## src/rtl/fifo_pkg.sv

```systemverilog
// fifo_pkg
// Shared constants and types for the FIFO read-side controller.
//   FIFO_SIZE : default data word width
//   RD_CNT_W  : width of the optional delivered-word counter
//   occ_t     : skid buffer occupancy encoding
package fifo_pkg;

    localparam int FIFO_SIZE = 4;
    localparam int RD_CNT_W  = 16;

    typedef enum logic [1:0] {
        OCC_EMPTY = 2'd0,
        OCC_ONE   = 2'd1,
        OCC_FULL  = 2'd2
    } occ_t;

endpackage

```

## src/rtl/fifo_rd_skid.sv

```systemverilog
// fifo_rd_skid
// Two-entry skid buffer with its occupancy FSM. The head entry is a register,
// so dout is registered and holds steady whenever no pop happens.
// Ports:
//   clk   in          clock
//   rst   in          synchronous active-high reset (discards any push that cycle)
//   push  in          write din this cycle
//   pop   in          head consumed this cycle
//   din   in  SIZE    word to write
//   dout  out SIZE    head word
//   occ   out 2       occupancy (OCC_EMPTY / OCC_ONE / OCC_FULL)
//
// state     | meaning
// ----------+-----------------------------------------
// OCC_EMPTY | no word buffered, head not valid
// OCC_ONE   | head holds one word
// OCC_FULL  | head and tail both hold words, tail is next
module fifo_rd_skid
    import fifo_pkg::*;
#(
    parameter int SIZE = FIFO_SIZE
) (
    input  logic            clk,
    input  logic            rst,
    input  logic            push,
    input  logic            pop,
    input  logic [SIZE-1:0] din,
    output logic [SIZE-1:0] dout,
    output logic [1:0]      occ
);

    occ_t            state_q;
    occ_t            state_d;
    logic [SIZE-1:0] head_q;
    logic [SIZE-1:0] tail_q;

    always_ff @(posedge clk) begin
        if (rst) begin
            state_q <= OCC_EMPTY;
        end else begin
            state_q <= state_d;
        end
    end

    always_comb begin
        state_d = state_q;
        unique case (state_q)
            OCC_EMPTY: if (push) state_d = OCC_ONE;
            OCC_ONE: begin
                if (push && !pop)      state_d = OCC_FULL;
                else if (pop && !push) state_d = OCC_EMPTY;
            end
            // push without pop is unreachable here; push with pop refills the tail
            OCC_FULL: if (pop && !push) state_d = OCC_ONE;
            default: state_d = OCC_EMPTY;
        endcase
    end

    always_comb begin
        occ = state_q;
    end

    always_ff @(posedge clk) begin
        if (rst) begin
            head_q <= '0;
            tail_q <= '0;
        end else begin
            unique case (state_q)
                OCC_EMPTY: if (push) head_q <= din;
                OCC_ONE: begin
                    if (push && pop) head_q <= din;
                    else if (push)   tail_q <= din;
                end
                OCC_FULL: begin
                    if (pop) begin
                        head_q <= tail_q;
                        if (push) tail_q <= din;
                    end
                end
                default: ;
            endcase
        end
    end

    assign dout = head_q;

endmodule

```

## src/rtl/fifo_rd_ctrl.sv

```systemverilog
// fifo_rd_ctrl
// Read-side controller: pops a 1-cycle-latency FIFO read port and presents the
// words on a valid/ready stream through a 2-entry skid buffer, sustaining one
// word per cycle with no bubbles.
// Optional feature macro: FIFO_RD_CNT_EN adds the rd_count output (16-bit
// wrapping count of delivered words); undefined, the port and logic are absent.
// Ports:
//   clk      in          clock
//   rst      in          synchronous active-high reset
//   r_data   in  SIZE    FIFO read data, valid the cycle after r_en
//   r_empty  in          FIFO empty flag
//   r_en     out         FIFO pop strobe
//   o_data   out SIZE    head word
//   o_valid  out         o_data valid
//   o_ready  in          sink accepts
//   rd_count out 16      words delivered (FIFO_RD_CNT_EN only)
module fifo_rd_ctrl
    import fifo_pkg::*;
#(
    parameter int SIZE = FIFO_SIZE
) (
    input  logic                clk,
    input  logic                rst,
    input  logic [SIZE-1:0]     r_data,
    input  logic                r_empty,
    output logic                r_en,
    output logic [SIZE-1:0]     o_data,
    output logic                o_valid,
    input  logic                o_ready
`ifdef FIFO_RD_CNT_EN
    ,
    output logic [RD_CNT_W-1:0] rd_count
`endif
);

    logic       inflight_q;
    logic       rst_q;
    logic       pop;
    logic [1:0] occ;
    logic [2:0] credit_sum;

    fifo_rd_skid #(.SIZE(SIZE)) u_skid (
        .clk  (clk),
        .rst  (rst),
        .push (inflight_q),
        .pop  (pop),
        .din  (r_data),
        .dout (o_data),
        .occ  (occ)
    );

    assign o_valid = (occ != OCC_EMPTY);
    assign pop     = o_valid & o_ready;

    // Occupancy next cycle once the in-flight word lands; a new pop is only
    // issued if that still leaves room for the word it will bring.
    assign credit_sum = {1'b0, occ} + {2'b00, inflight_q} - {2'b00, pop};

    // rst_q keeps r_en low for the first cycle out of reset as well.
    assign r_en = ~r_empty & ~rst & ~rst_q & (credit_sum < 3'd2);

    always_ff @(posedge clk) begin
        rst_q <= rst;
    end

    always_ff @(posedge clk) begin
        if (rst) begin
            inflight_q <= 1'b0;
        end else begin
            inflight_q <= r_en;
        end
    end

`ifdef FIFO_RD_CNT_EN
    always_ff @(posedge clk) begin
        if (rst) begin
            rd_count <= '0;
        end else if (pop) begin
            rd_count <= rd_count + RD_CNT_W'(1);
        end
    end
`endif

endmodule

```

## config.mk

```make
export PLATFORM = asap7
export DESIGN_NAME = fifo_rd_ctrl
export DESIGN_NICKNAME = d
export VERILOG_FILES = /design/src/rtl/fifo_pkg.sv /design/src/rtl/fifo_rd_skid.sv /design/src/rtl/fifo_rd_ctrl.sv
export SDC_FILE = /design/constraint.sdc
export NUM_CORES = 1
export LEC_CHECK = 0
export BUFFER_PORTS_ARGS = -buffer_cell BUFx2_ASAP7_75t_R
export CAP_MARGIN = 20
export CORE_MARGIN = 1.2
export CORE_UTILIZATION = 33
export CORNER = BC
export CTS_CLUSTER_SIZE = 25
export DETAILED_ROUTE_END_ITERATION = 6
export PLACE_DENSITY = 0.55
export REMOVE_ABC_BUFFERS = 1
export SYNTH_ARGS = -nofsm -noshare
export SYNTH_HDL_FRONTEND = slang
export SYNTH_SLANG_ARGS = --single-unit
export TNS_END_PERCENT = 30
```

## constraint.sdc

```tcl
# times in ps, capacitances in fF
create_clock -name clk -period 180 [get_ports clk]
set_input_delay 36 -clock clk [delete_from_list [all_inputs] [get_ports clk]]
set_output_delay 36 -clock clk [all_outputs]
set_load 3 [all_outputs]
```

-- Yosys cells after proc, flatten, opt, wreduce, memory -nomap -nowiden
Index checks and enable logic that the tools add are counted.
- add/subtract/negate cells: 2
- magnitude comparators: 1
- eq/ne operators: 8
- mux-type cells: 13
- bitwise gates (word level): 7
- reductions and logical operators: 12
- operators by type and width (operator ; number):
    $mux W4 ; 6
    $pmux W4 S3 ; 1
    $mux W2 ; 4
    $pmux W4 S2 ; 1
    $ne A2 B2 Y1 const B ; 3
    $pmux W2 S3 ; 1
    $reduce_and A3 Y1 ; 2
    $and A1 B1 Y1 ; 4
    $ne A2 B1 Y1 const B ; 2
    $reduce_and A4 Y1 ; 1
    $reduce_bool A2 Y1 ; 2
    $add A2 B1 Y3 ; 1
    $logic_and A1 B1 Y1 ; 3
    $lt A3 B2 Y1 const B ; 1
    $ne A3 B1 Y1 const B ; 1
    $not A1 Y1 ; 3
    $reduce_bool A3 Y1 ; 1
    $sub A3 B1 Y3 ; 1
    $eq A2 B1 Y1 const B ; 1
    $eq A2 B2 Y1 const B ; 1
    $logic_not A1 Y1 ; 2
    $logic_not A2 Y1 ; 1
- register bits after elaboration: 12
- bits of input ports: 8
- output and inout bits: 6
- logic and storage cells: 48

-- Logic depth before layout (Yosys ltp)
Gate-level depths: netlist (run 1).
- depth after elaboration: 6
- mapped depth: 6
- mapped depth without buffers: 4

-- Cells and area by module
Synthesis (run 1) repeated with hierarchy kept, for this count alone.
- cells, all modules: 83
- area total of the unflattened synthesis: 10.468 um2
- by module, submodules not included (module ; times used ; cells an instance ; area each (um2) ; seq. area each (um2)):
    fifo_rd_skid ; 1 ; 70 ; 8.879 ; 2.916
    fifo_rd_ctrl ; 1 ; 13 ; 1.589 ; 0.583

-- Worst setup path before layout (run 1)
No wires, ideal clock.
- kind: register to output
- start: register u_skid.state_q[0], in the netlist u_skid.occ[0]
- end: output r_en
- data arrival time: 117.3 ps
- data required time: 144.0 ps
- slack: 26.7 ps
- cell stages (with the launch flop): 5
- buffers on the path: 1
- path through: DFFHQNx1 > BUFx6f > OA21x2 > AO21x1 > AND4x1
- cells in the longest elaborated chain, start to end: 5
- elaborated cells between the ends (all ways): 6
- those cells by class: 2 x add/sub; 1 x order compare; 2 x bitwise; 1 x reduce/logical
- RTL lines (element ; line ; RTL):
    from (decl) ; fifo_rd_skid.sv:32 ; occ_t state_q;
    from (signal assigned) ; fifo_rd_skid.sv:41 ; state_q <= state_d;
    branches (longest 2 deep; another with $add A2 B1 Y3) ; - ;
    $sub A3 B1 Y3 * ; fifo_rd_ctrl.sv:57 ; assign credit_sum = {1'b0, occ} + {2'b00, inflight_q} - {2'b00, pop};
    $lt A3 B2 Y1 * ; fifo_rd_ctrl.sv:60 ; assign r_en = ~r_empty & ~rst & ~rst_q & (credit_sum < 3'd2);
    $and A1 B1 Y1 * ; fifo_rd_ctrl.sv:60 ;
    to (decl) ; fifo_rd_ctrl.sv:26 ; output logic r_en,
Mark *: on every way between the ends.

-- Final worst setup path (run 1)
Same ends and word-level chain as after synthesis.

==> impl_metrics.sql, run 1 <==
INSERT INTO impl_metrics (metric_group, metric, value, unit) VALUES
('setup_path', 'critPathKind', 'flop to output port', ''),
('placed_design', 'dp_worst_setup_slack', '13.3', 'ps'),
('setup_path', 'cp.arrival', '146', 'ps'),
('yosys', 'syn_area_per_cell', '0.133', 'um^2'),
('global_route', 'grt_max_degree', '10', ''),
('layout', 'fillerInstances', '155', ''),
('min_path', 'hold_path_class', 'primary input to flop', ''),
('timing', 'tightestPinTransition', '61.4', 'ps'),
('setup_path', 'worstSetupStartpointType', 'flop', ''),
('timing', 'grt_setup_unrepaired', 'true', ''),
('pwr', 'cellPowerDensity', '16800', 'nW/um^2'),
('pwr', 'power.leakage', '0.00693', 'uW'),
('clock_tree', 'cts_buffers', '3', ''),
('yosys', 'synth.yosys.seq_area_share', '37.2', '%'),
('yosys', 'synth-async-reset-ratio', '0', '%'),
('detailed_routing', 'detail_route.vias_per_cell', '5.12', ''),
('floorplanning', 'rows', '19', ''),
('detailed_routing', 'detail_route.drc_violations', '0', ''),
('timing', 'setup_tns', '-1.97', 'ps'),
('detailed_routing', 'drt-wirelength-per-cell', '1.21', 'um'),
('placed_design', 'place_congestion', '0.449', ''),
('yosys', 'syn-cell-area', '9.42', 'um^2'),
('placed_design', 'placement.io_buffers', '13', ''),
('global_route', 'global_route_wire_length_before_repair', '271', 'um'),
('clock_tree', 'tritoncts_clock_tree', 'done', ''),
('clock_tree', 'clk_latency', '30', 'ps'),
('timing', 'fmaxAchievable', '5.50', 'GHz'),
('timing', 'setup-violations-final', '1', ''),
('layout', 'final_nets', '100', ''),
('clock_tree', 'cts.reportedPaths.clkPinSlew', '17', 'ps'),
('yosys', 'synth.distinct_cells', '18', ''),
('pwr', 'max-vdd-ir-drop', '0.00549', 'V'),
('timing', 'worst_clock_skew', '1.87', 'ps'),
('floorplanning', 'die_x', '7.74', 'um'),
('setup_path', 'worst-path-max-fanout', '3', ''),
('timing', 'hold_viol', '0', ''),
('detailed_routing', 'firstDrtPassIters', '2', ''),
('clock_tree', 'cts_htree_levels', '1', ''),
('yosys', 'post_synth_inst_count', '71', ''),
('yosys', 'synth_commonest_cells', 'DFFHQNx1 (12), INVx1 (12), AND3x1 (8), AOI221x1 (8), OA21x2 (5)', ''),
('floorplanning', 'core_region_area', '27.1', 'um^2'),
('global_route', 'via_count_of_the_first_global_routing_pass', '658', ''),
('detailed_routing', 'vias', '660', ''),
('detailed_routing', 'initialDrtViolationCount', '16', ''),
('yosys', 'synth_area_leader', 'DFFHQNx1', ''),
('clock_tree', 'clk_root_buffer_cell', 'BUFx2', ''),
('floorplanning', 'chipHeight', '7.74', 'um'),
('timing', 'final.period_utilization', '101', '%'),
('flow_run', 'timing.max_cap.violations', '0', ''),
('clock_tree', 'numClockSinks', '12', ''),
('outcome', 'failed_checks', 'negative setup slack', ''),
('floorplanning', 'io-pin-count', '14', ''),
('yosys', 'ys_dominant_reg_cell', 'DFFHQNx1', ''),
('global_route', 'globalRouteTotalUtil', '3.66', '%'),
('layout', 'area_delta_synth_final', '27.7', '%'),
('clock_tree', 'cts_hold_repair.buffers', '0', ''),
('clock_tree', 'clock_path_buffers', '2', ''),
('yosys', 'post_synthesis_sequential_element_count', '12', ''),
('timing', 'slew_headroom', '80.8', '%'),
('placed_design', 'dpl.hpwl', '123', 'um'),
('detailed_routing', 'routed_wirelength', '156', 'um'),
('yosys', 'synth.area.top_cells', 'DFFHQNx1 (37%), AOI221x1 (17%), AND3x1 (7.4%)', ''),
('detailed_routing', 'antenna_violating_nets_remaining', '0', ''),
('setup_path', 'worstSetupEndpointType', 'output port', ''),
('yosys', 'synth.top_cell.area_share', '37.2', '%'),
('floorplanning', 'floorplan.initialDensity', '34.7', '%'),
('timing', 'fin_ws', '-1.97', 'ps'),
('global_route', 'globalRouteOverflowTotal', '0', ''),
('layout', 'insertedDiodeCount', '0', ''),
('outcome', 'run_status', 'finished with violations', ''),
('timing', 'finalMaxSlewViolations', '0', ''),
('timing', 'final_period_minus_worst_setup_slack', '182', 'ps'),
('setup_path', 'worst_ep_required_time', '144', 'ps'),
('yosys', 'synth.yosys.warnings', '1', ''),
('layout', 'post_route_cells_drive_above_1_share', '40.7', '%'),
('floorplanning', 'dieArea', '59.9', 'um^2');
## final timing paths
kind | from | cells after the start | slack, ps | to
hold reg to reg | rst_q | 1 | 37 | inflight_q
setup reg to reg | u_skid.occ[0] | 5 | 9 | u_skid.tail_q[2]
setup / recovery | u_skid.occ[0] | 4 | -2 | r_en
hold / removal | rst | 1 | 12 | rst_q
## per-stage QoR
stage                     util [%]  power (uW)  hold WS [ps]  instances  area [um^2]
after floorplan                  -         123          26.8         67         8.98
after global placement        41.9         134          35.7        122         11.4
after detailed placement      41.9         134          36.0        122         11.4
after CTS                     44.3         203          12.1        129         12.0
after global routing          44.3         208          10.7        129         12.0
final                         44.3         202          12.2        129         12.0
## state kept, by name (all words and copies together) (netlist names)
| signal | count |
|---|---|
| inflight_q | 1 |
| rst_q | 1 |
| u_skid.dout | 4 |
| u_skid.occ | 2 |
| u_skid.tail_q | 4 |
## power breakdown
part	internal (uW)	leakage [uW]	switching, uW
Combinational	11.9	0.00467	14.9
Sequential	103	0.00205	1.30
Clock	35.7	0.000217	34.8
## layout make-up
| class | count | area [um^2] | area share, % |
|---|---|---|---|
| Sequential cell | 12 | 3.53 | 29.3 |
| Timing Repair Buffer | 20 | 1.57 | 13.1 |
| Tap cell | 38 | 1.11 | 9.21 |
| Clock buffer | 4 | 0.335 | 2.79 |
| Multi-Input combinational cell | 41 | 4.83 | 40.1 |
| Inverter | 14 | 0.656 | 5.45 |
## logic make-up after synthesis
kind of cell	share of synthesized area, %
AOI/OAI and AO/OA	30.0
DFF	37.2
and+or+nand+nor	21.2
buffers and inverters	11.6
## layout by cell type, fill, tap and decap left out, types with 2 or more instances in the layout
cell / n
AND3x1: 8
AND4x1: 2
AO21x1: 4
AOI21x1: 2
AOI221x1: 8
BUFx2: 15
BUFx3: 8
DFFHQNx1: 10
DFFHQNx2: 2
INVx1: 12
NAND2x1: 2
NAND2x2: 2
NOR2x1: 4
OA21x2: 5
OR3x1: 2
## per-layer routing
metal  wire length, um  global-route usage (%)  up-vias
M1                   -                       -      285
M7                   0                       0        -
M3                  67                    6.46       27
M5                   7                    1.65        0
M4                  13                    2.59       10
M6                   0                       0        0
M2                  67                    7.42      338
## worst max-delay path, stage by stage, from the launching register on
cell,delay (ps)
DFFHQNx2,45
OA21x2,19
AO21x1,14
AND4x1,23
BUFx3,15
## timing repair
| action | in CTS | in global routing |
|---|---|---|
| pin swaps | 2 | 0 |
| endpoints found under the setup margin | 1 | 1 |
| resized for setup | 3 | 0 |
| setup buffers | 3 | 0 |
No activity file was read; power rests on OpenSTA's default activity.
==> inputs of run 2 (changes only) <==
--- a/config.mk
+++ b/config.mk
@@ -12,9 +12,11 @@
 export CORNER = BC
 export CTS_CLUSTER_SIZE = 25
 export DETAILED_ROUTE_END_ITERATION = 6
-export PLACE_DENSITY = 0.55
+export PLACE_DENSITY = 0.54
 export REMOVE_ABC_BUFFERS = 1
 export SYNTH_ARGS = -nofsm -noshare
 export SYNTH_HDL_FRONTEND = slang
+export SYNTH_HIERARCHICAL = 1
+export SYNTH_MINIMUM_KEEP_SIZE = 0
 export SYNTH_SLANG_ARGS = --single-unit
 export TNS_END_PERCENT = 30
==> run 2 against run 1 <==
Compared with the run above:
- the run still ends with negative setup slack unresolved
- largest cell class unchanged
- sequential cell count did not move
- first-iteration DRC count down 75%
- critical path type unchanged
- final cell count is 15% higher
- power rose by 20%
- die area is 7.6% higher
- global-route usage barely moved
- maximum frequency down 0.84%
- sequential power up 9%
- synthesized cell count is 17% higher
- via count is 17% higher
- clock skew about the same
==> impl_metrics.sql, run 2 <==
INSERT INTO impl_metrics (metric_group, metric, value, unit) VALUES
('yosys', 'synth_commonest_cells', 'AO21x1 (12), DFFHQNx1 (12), INVx1 (12), OA211x2 (12)', ''),
('min_path', 'hold_path_class', 'primary input to flop', ''),
('detailed_routing', 'detail_route.drc_violations', '0', ''),
('yosys', 'syn-cell-area', '10.5', 'um^2'),
('yosys', 'post_synth_inst_count', '83', ''),
('clock_tree', 'clock_path_buffers', '2', ''),
('clock_tree', 'cts_buffers', '3', ''),
('setup_path', 'worst-path-max-fanout', '3', ''),
('global_route', 'globalRouteOverflowTotal', '0', ''),
('setup_path', 'critical_path.endpoint', 'r_en', ''),
('timing', 'setup_tns', '-3.51', 'ps'),
('layout', 'post_route_cells_drive_above_1_share', '52.8', '%'),
('detailed_routing', 'route.m3.wl', '98', 'um'),
('placed_design', 'placed_area', '13.0', 'um^2'),
('global_route', 'globalRouteTotalUtil', '3.71', '%'),
('detailed_routing', 'firstDrtPassIters', '2', ''),
('setup_path', 'cp.arrival', '148', 'ps'),
('yosys', 'synth.distinct_cells', '21', ''),
('floorplanning', 'rows', '20', ''),
('floorplanning', 'core_region_area', '30.0', 'um^2'),
('yosys', 'synth.yosys.warnings', '33', ''),
('setup_path', 'setup.reg_to_reg.worst_slack', '3', 'ps'),
('timing', 'fmaxAchievable', '5.45', 'GHz'),
('layout', 'mostFrequentLayoutCell', 'BUFx2', ''),
('clock_tree', 'cts_htree_levels', '1', ''),
('placed_design', 'dpl.hpwl', '154', 'um'),
('pwr', 'p_sw_share', '30.4', '%'),
('floorplanning', 'io-pin-count', '14', ''),
('clock_tree', 'clk_root_buffer_cell', 'BUFx2', ''),
('layout', 'area_delta_synth_final', '33.6', '%'),
('global_route', 'via_count_of_the_first_global_routing_pass', '740', ''),
('pwr', 'sequentialPowerShare', '47.2', '%'),
('yosys', 'post_synthesis_sequential_element_count', '12', ''),
('clock_tree', 'clk_latency', '30', 'ps'),
('floorplanning', 'die_x', '8.03', 'um'),
('yosys', 'synth_area_leader', 'DFFHQNx1', ''),
('timing', 'final_period_minus_worst_setup_slack', '184', 'ps'),
('global_route', 'global_route_wire_length_before_repair', '309', 'um'),
('timing', 'setup-violations-final', '1', ''),
('floorplanning', 'chipHeight', '8.03', 'um'),
('timing', 'grt_setup_unrepaired', 'true', ''),
('layout', 'final_nets', '118', ''),
('detailed_routing', 'wirelength_m2', '73', 'um'),
('detailed_routing', 'antenna_violating_nets_remaining', '0', ''),
('clock_tree', 'tritoncts_clock_tree', 'done', ''),
('timing', 'fin_ws', '-3.51', 'ps'),
('pwr', 'design_power_total', '241', 'uW'),
('detailed_routing', 'initialDrtViolationCount', '4', ''),
('timing', 'finalMaxSlewViolations', '0', ''),
('pwr', 'net_switching_power_of_the_design', '73.4', 'uW'),
('placed_design', 'place_congestion', '0.452', ''),
('pwr', 'clock_power_share', '23.0', '%'),
('global_route', 'grt_max_degree', '10', ''),
('layout', 'insertedDiodeCount', '0', ''),
('pwr', 'comb_power_share', '29.7', '%'),
('outcome', 'run_status', 'finished with violations', ''),
('detailed_routing', 'm4_wirelength', '9', 'um'),
('pwr', 'cellPowerDensity', '17300', 'nW/um^2'),
('timing', 'tightestPinTransition', '30.2', 'ps'),
('floorplanning', 'floorplan.initialDensity', '34.9', '%'),
('yosys', 'synth.area.top_cells', 'DFFHQNx1 (33%), OA211x2 (13%), AO21x1 (10%)', ''),
('setup_path', 'r2r_cells', '8', ''),
('setup_path', 'critPathKind', 'flop to output port', ''),
('yosys', 'synth-async-reset-ratio', '0', '%'),
('setup_path', 'critical_path.reg2reg.endpoint', 'u_skid/dout[3]', ''),
('timing', 'final.period_utilization', '102', '%'),
('clock_tree', 'cts.reportedPaths.clkPinSlew', '17', 'ps'),
('detailed_routing', 'drt-wirelength-per-cell', '1.29', 'um'),
('yosys', 'syn_area_per_cell', '0.126', 'um^2'),
('setup_path', 'worst_ep_required_time', '144', 'ps'),
('yosys', 'ys_dominant_reg_cell', 'DFFHQNx1', ''),
('setup_path', 'worstSetupEndpointType', 'output port', ''),
('setup_path', 'crit_start', 'u_skid/occ[0]', ''),
('timing', 'worst_clock_skew', '1.85', 'ps'),
('detailed_routing', 'detail_route.vias_per_cell', '5.23', ''),
('pwr', 'cell_internal_pwr', '168', 'uW'),
('layout', 'fillerInstances', '172', ''),
('flow_run', 'timing.max_cap.violations', '0', ''),
('timing', 'slew_headroom', '90.6', '%'),
('detailed_routing', 'vias', '774', ''),
('yosys', 'synth.top_cell.area_share', '33.4', '%'),
('timing', 'hold_viol', '0', ''),
('clock_tree', 'cts_hold_repair.buffers', '0', ''),
('floorplanning', 'dieArea', '64.5', 'um^2'),
('clock_tree', 'numClockSinks', '12', ''),
('pwr', 'max-vdd-ir-drop', '0.00597', 'V'),
('detailed_routing', 'routed_wirelength', '191', 'um'),
('yosys', 'synth.yosys.seq_area_share', '33.4', '%'),
('setup_path', 'worstSetupStartpointType', 'flop', ''),
('pwr', 'power.leakage', '0.00922', 'uW'),
('layout', 'fin_area', '14.0', 'um^2'),
('timing', 'fin_hold_ws', '16.6', 'ps'),
('layout', 'final_core_utilization', '46.6', '%'),
('placed_design', 'placement.io_buffers', '13', ''),
('setup_path', 'regToRegStartpoint', 'u_skid/occ[0]', ''),
('layout', 'most-common-layout-cells', 'BUFx2 (15), OA211x2 (12), INVx1 (11), DFFHQNx1 (11), AO21x1 (11)', ''),
('outcome', 'failed_checks', 'negative setup slack', '');
run 2: cell count changes in the layout (fill, tap and decap cells not counted), sizes merged, moves of 3 or more:
cell / change
AOI221: -8
AND3: -8
OA211: +12
OA21: -3
AO211: +4
OR3: +3
AO21: +7
BUF: +3
run 2: power by group through the flow:
| stage | sequential (uW) | combinational, uW | clock, uW |
|---|---|---|---|
| after floorplan | 119 | 42.3 | 0 |
| after global placement | 117 | 63.4 | 0 |
| after detailed placement | 117 | 63.5 | 0 |
| after CTS | 114 | 70.1 | 56.6 |
| after global routing | 114 | 75.4 | 60.0 |
| final | 114 | 71.8 | 55.6 |
run 2: timing repair:
| item | in CTS | in global routing |
|---|---|---|
| pin swaps | 6 | 2 |
| setup buffers | 2 | 2 |
| gates cloned | 0 | 0 |
| resized for setup | 9 | 2 |
| setup endpoints to repair | 9 | 9 |
run 2: worst max-delay path: stages (launching register included):
cell and delay [ps]:
DFFHQNx2 53, INVx8 7, BUFx12f 12, OA21x2 18
OAI22x1 10, BUFx3 17
run 2: area by class of cell:
type	count	area [um^2]	area share, %
multi-input cells	53	6.04	43.2
clock buffers	3	0.219	1.56
repair buffers	24	2.16	15.4
flip-flops and latches	12	3.51	25.1
well taps	40	1.17	8.34
inverters	16	0.889	6.36
run 2: per-layer routing:
metal  vias to the layer above  share of wire [%]  GRT usage (%)
M6                           0                  0              0
M4                          12                4.7           1.61
M3                          22                 51           7.50
M1                         343                  -              -
M7                           -                  0              0
M2                         397                 38           6.95
M5                           0                5.2           2.10
run 2: worst min-delay path by stage:
stage,slack (ps),endpoint,cells after the start,start
6_report,17,u_skid/occ[1],2,rst
5_1_grt,16,u_skid/occ[1],2,rst
4_1_cts,17,u_skid/occ[1],2,rst
3_5_place_dp,51,u_skid/occ[0],2,rst
3_3_place_gp,51,u_skid/occ[0],2,rst
2_1_floorplan,27,rst_q,0,rst
run 2: stage by stage:
step	std cells	setup slack, ps
after floorplan	81	-35.3
after global placement	141	-7.66
after detailed placement	141	-8.75
after CTS	146	-4.98
after global routing	148	-7.96
final	148	-3.51
run 2: logic make-up after synthesis:
logic type             share of synthesized area [%]
flip-flops                                      33.4
buffers and inverters                           10.4
AO/OA/AOI/OAI                                   41.5
AND/OR/NAND/NOR                                 14.6
==> inputs of run 3 (changes only) <==
--- a/config.mk
+++ b/config.mk
@@ -8,11 +8,11 @@
 export BUFFER_PORTS_ARGS = -buffer_cell BUFx2_ASAP7_75t_R
 export CAP_MARGIN = 20
 export CORE_MARGIN = 1.2
-export CORE_UTILIZATION = 33
+export CORE_UTILIZATION = 45
 export CORNER = BC
 export CTS_CLUSTER_SIZE = 25
 export DETAILED_ROUTE_END_ITERATION = 6
-export PLACE_DENSITY = 0.54
+export PLACE_DENSITY_LB_ADDON = 0.2
 export REMOVE_ABC_BUFFERS = 1
 export SYNTH_ARGS = -nofsm -noshare
 export SYNTH_HDL_FRONTEND = slang
==> run 3 against run 2 <==
Compared with the run above:
- the flow still finishes with violations (negative setup slack)
- hold slack got worse by 5.6 ps
- clock-buffer cell count is the same
- setup slack worse by 1.0 ps
- final area down 1.4%
- global-route usage grew 1.2 points
- via count grew 6.7%
- final cell count is 4.7% lower
- clock power down 0.7%
- sequential power barely moved
- largest cell class unchanged
==> impl_metrics.sql, run 3 (synthesized netlist as in run 2, its figures left out) <==
INSERT INTO impl_metrics (metric_group, metric, value, unit) VALUES
('layout', 'fillerInstances', '130', ''),
('placed_design', 'placed_area', '12.8', 'um^2'),
('setup_path', 'cp.arrival', '149', 'ps'),
('pwr', 'comb_power_share', '30.0', '%'),
('floorplanning', 'dieArea', '52.2', 'um^2'),
('timing', 'hold_viol', '0', ''),
('layout', 'fin_area', '13.8', 'um^2'),
('global_route', 'grt_max_degree', '10', ''),
('detailed_routing', 'antenna_violating_nets_remaining', '0', ''),
('outcome', 'run_status', 'finished with violations', ''),
('layout', 'final_core_utilization', '63.2', '%'),
('detailed_routing', 'wirelength_m2', '65', 'um'),
('floorplanning', 'rows', '17', ''),
('timing', 'slew_headroom', '90.4', '%'),
('layout', 'final_nets', '117', ''),
('pwr', 'cell_internal_pwr', '168', 'uW'),
('min_path', 'hold_path_class', 'primary input to flop', ''),
('placed_design', 'place_congestion', '0.480', ''),
('layout', 'insertedDiodeCount', '0', ''),
('floorplanning', 'die_x', '7.22', 'um'),
('timing', 'worst_clock_skew', '2.16', 'ps'),
('layout', 'area_delta_synth_final', '31.8', '%'),
('pwr', 'p_sw_share', '30.5', '%'),
('timing', 'finalMaxSlewViolations', '0', ''),
('clock_tree', 'clk_latency', '30', 'ps'),
('layout', 'mostFrequentLayoutCell', 'BUFx2', ''),
('global_route', 'globalRouteTotalUtil', '4.94', '%'),
('clock_tree', 'clock_path_buffers', '2', ''),
('clock_tree', 'cts_htree_levels', '1', ''),
('detailed_routing', 'drt-wirelength-per-cell', '1.38', 'um'),
('layout', 'post_route_cells_drive_above_1_share', '52.3', '%'),
('timing', 'fin_ws', '-4.52', 'ps'),
('setup_path', 'critical_path.top_delay_family', 'flip-flops', ''),
('clock_tree', 'numClockSinks', '12', ''),
('detailed_routing', 'detail_route.vias_per_cell', '5.86', ''),
('clock_tree', 'cts.reportedPaths.clkPinSlew', '17', 'ps'),
('layout', 'most-common-layout-cells', 'BUFx2 (15), OA211x2 (12), INVx1 (11), DFFHQNx1 (11), AO21x1 (11)', ''),
('setup_path', 'worstSetupEndpointType', 'output port', ''),
('timing', 'grt_setup_unrepaired', 'true', ''),
('floorplanning', 'core_region_area', '21.8', 'um^2'),
('setup_path', 'slowest_delay', '53', 'ps'),
('pwr', 'net_switching_power_of_the_design', '73.7', 'uW'),
('clock_tree', 'tritoncts_clock_tree', 'done', ''),
('global_route', 'globalRouteOverflowTotal', '0', ''),
('timing', 'final_period_minus_worst_setup_slack', '185', 'ps'),
('pwr', 'cellPowerDensity', '17500', 'nW/um^2'),
('pwr', 'sequentialPowerShare', '47.2', '%'),
('setup_path', 'timing.critical_path.cells', 'INVx8, BUFx12f, OA21x2, OAI22x1, BUFx3', ''),
('floorplanning', 'io-pin-count', '14', ''),
('setup_path', 'critical_path.n_buffers_inverters', '3', ''),
('global_route', 'via_count_of_the_first_global_routing_pass', '802', ''),
('setup_path', 'critPathKind', 'flop to output port', ''),
('pwr', 'power.leakage', '0.00930', 'uW'),
('timing', 'fin_hold_ws', '10.9', 'ps'),
('pwr', 'clock_power_share', '22.8', '%'),
('pwr', 'design_power_total', '242', 'uW'),
('placed_design', 'placement.io_buffers', '13', ''),
('setup_path', 'worst_ep_required_time', '144', 'ps'),
('floorplanning', 'floorplan.initialDensity', '48.0', '%'),
('detailed_routing', 'vias', '826', ''),
('detailed_routing', 'routed_wirelength', '195', 'um'),
('setup_path', 'worstSetupStartpointType', 'flop', ''),
('clock_tree', 'cts_hold_repair.buffers', '0', ''),
('timing', 'fmaxAchievable', '5.42', 'GHz'),
('outcome', 'failed_checks', 'negative setup slack', ''),
('global_route', 'global_route_wire_length_before_repair', '323', 'um'),
('setup_path', 'worst-path-max-fanout', '3', ''),
('timing', 'setup-violations-final', '1', ''),
('timing', 'final.period_utilization', '103', '%'),
('flow_run', 'timing.max_cap.violations', '0', ''),
('detailed_routing', 'm4_wirelength', '14', 'um'),
('pwr', 'max-vdd-ir-drop', '0.00581', 'V'),
('floorplanning', 'chipHeight', '7.22', 'um'),
('detailed_routing', 'initialDrtViolationCount', '29', ''),
('timing', 'tightestPinTransition', '30.6', 'ps'),
('detailed_routing', 'dr.max_layer_used', 'M5', ''),
('clock_tree', 'cts_buffers', '3', ''),
('detailed_routing', 'firstDrtPassIters', '2', ''),
('setup_path', 'slowest_stage', 'DFFHQNx2', ''),
('placed_design', 'dpl.hpwl', '156', 'um'),
('clock_tree', 'clk_root_buffer_cell', 'BUFx2', ''),
('detailed_routing', 'detail_route.drc_violations', '0', ''),
('detailed_routing', 'route.m3.wl', '106', 'um');
==> run 3: changes by cell type in the layout (fill, tap and decap cells not counted), sizes merged <==
cell	change
BUF	-1
==> run 3: through the flow <==
stage	setup slack [ps]	setup TNS (ps)	std cells
after global routing	-9.02	-13.9	141
final	-4.52	-4.52	141
after floorplan	-35.3	-239	81
after detailed placement	-8.71	-60.4	135
after CTS	-5.05	-7.37	140
after global placement	-5.36	-34.3	135
==> run 3: per-layer routing <==
| metal | global-route usage [%] | up-vias |
|---|---|---|
| M3 | 11.5 | 40 |
| M2 | 8.04 | 433 |
| M4 | 2.13 | 12 |
| M1 | - | 341 |
| M6 | 0 | 0 |
| M5 | 2.19 | 0 |
| M7 | 0 | - |
==> run 3: final timing paths <==
path / start / endpoint / slack [ps] / cells after the start
worst max-delay path: u_skid/occ[0] / r_en / -5 / 5
worst min-delay path: rst / rst_q / 11 / 1
worst max register to register: u_skid/occ[0] / u_skid/tail_q[0] / 2 / 7
worst min register to register: u_skid/tail_q[1] / u_skid/tail_q[1] / 52 / 2
==> run 3: area by class of cell <==
class / count / area, um^2 / area share (%)
sequential: 12 / 3.51 / 25.5
clock buffer: 3 / 0.219 / 1.59
tap: 34 / 0.991 / 7.19
timing repair buffer: 23 / 2.13 / 15.4
multi-input combinational: 53 / 6.04 / 43.8
inverter: 16 / 0.904 / 6.55
==> run 3: what timing repair did <==
| item | 4_1_cts | 5_1_grt |
|---|---|---|
| pin swaps | 3 | 8 |
| endpoints found under the hold margin | 0 | 0 |
| setup endpoints to repair | 9 | 9 |
| setup buffers | 2 | 1 |
| cloned | 0 | 0 |
| gates resized for setup | 10 | 3 |
==> run 3: power by group through the flow <==
stage / Sequential (uW) / Combinational [uW] / Clock [uW]
finish: 114 / 72.5 / 55.2
global route: 114 / 75.6 / 59.3
CTS: 114 / 70.0 / 55.9
detailed placement: 117 / 63.6 / 0
global placement: 117 / 63.1 / 0
floorplan: 119 / 42.3 / 0
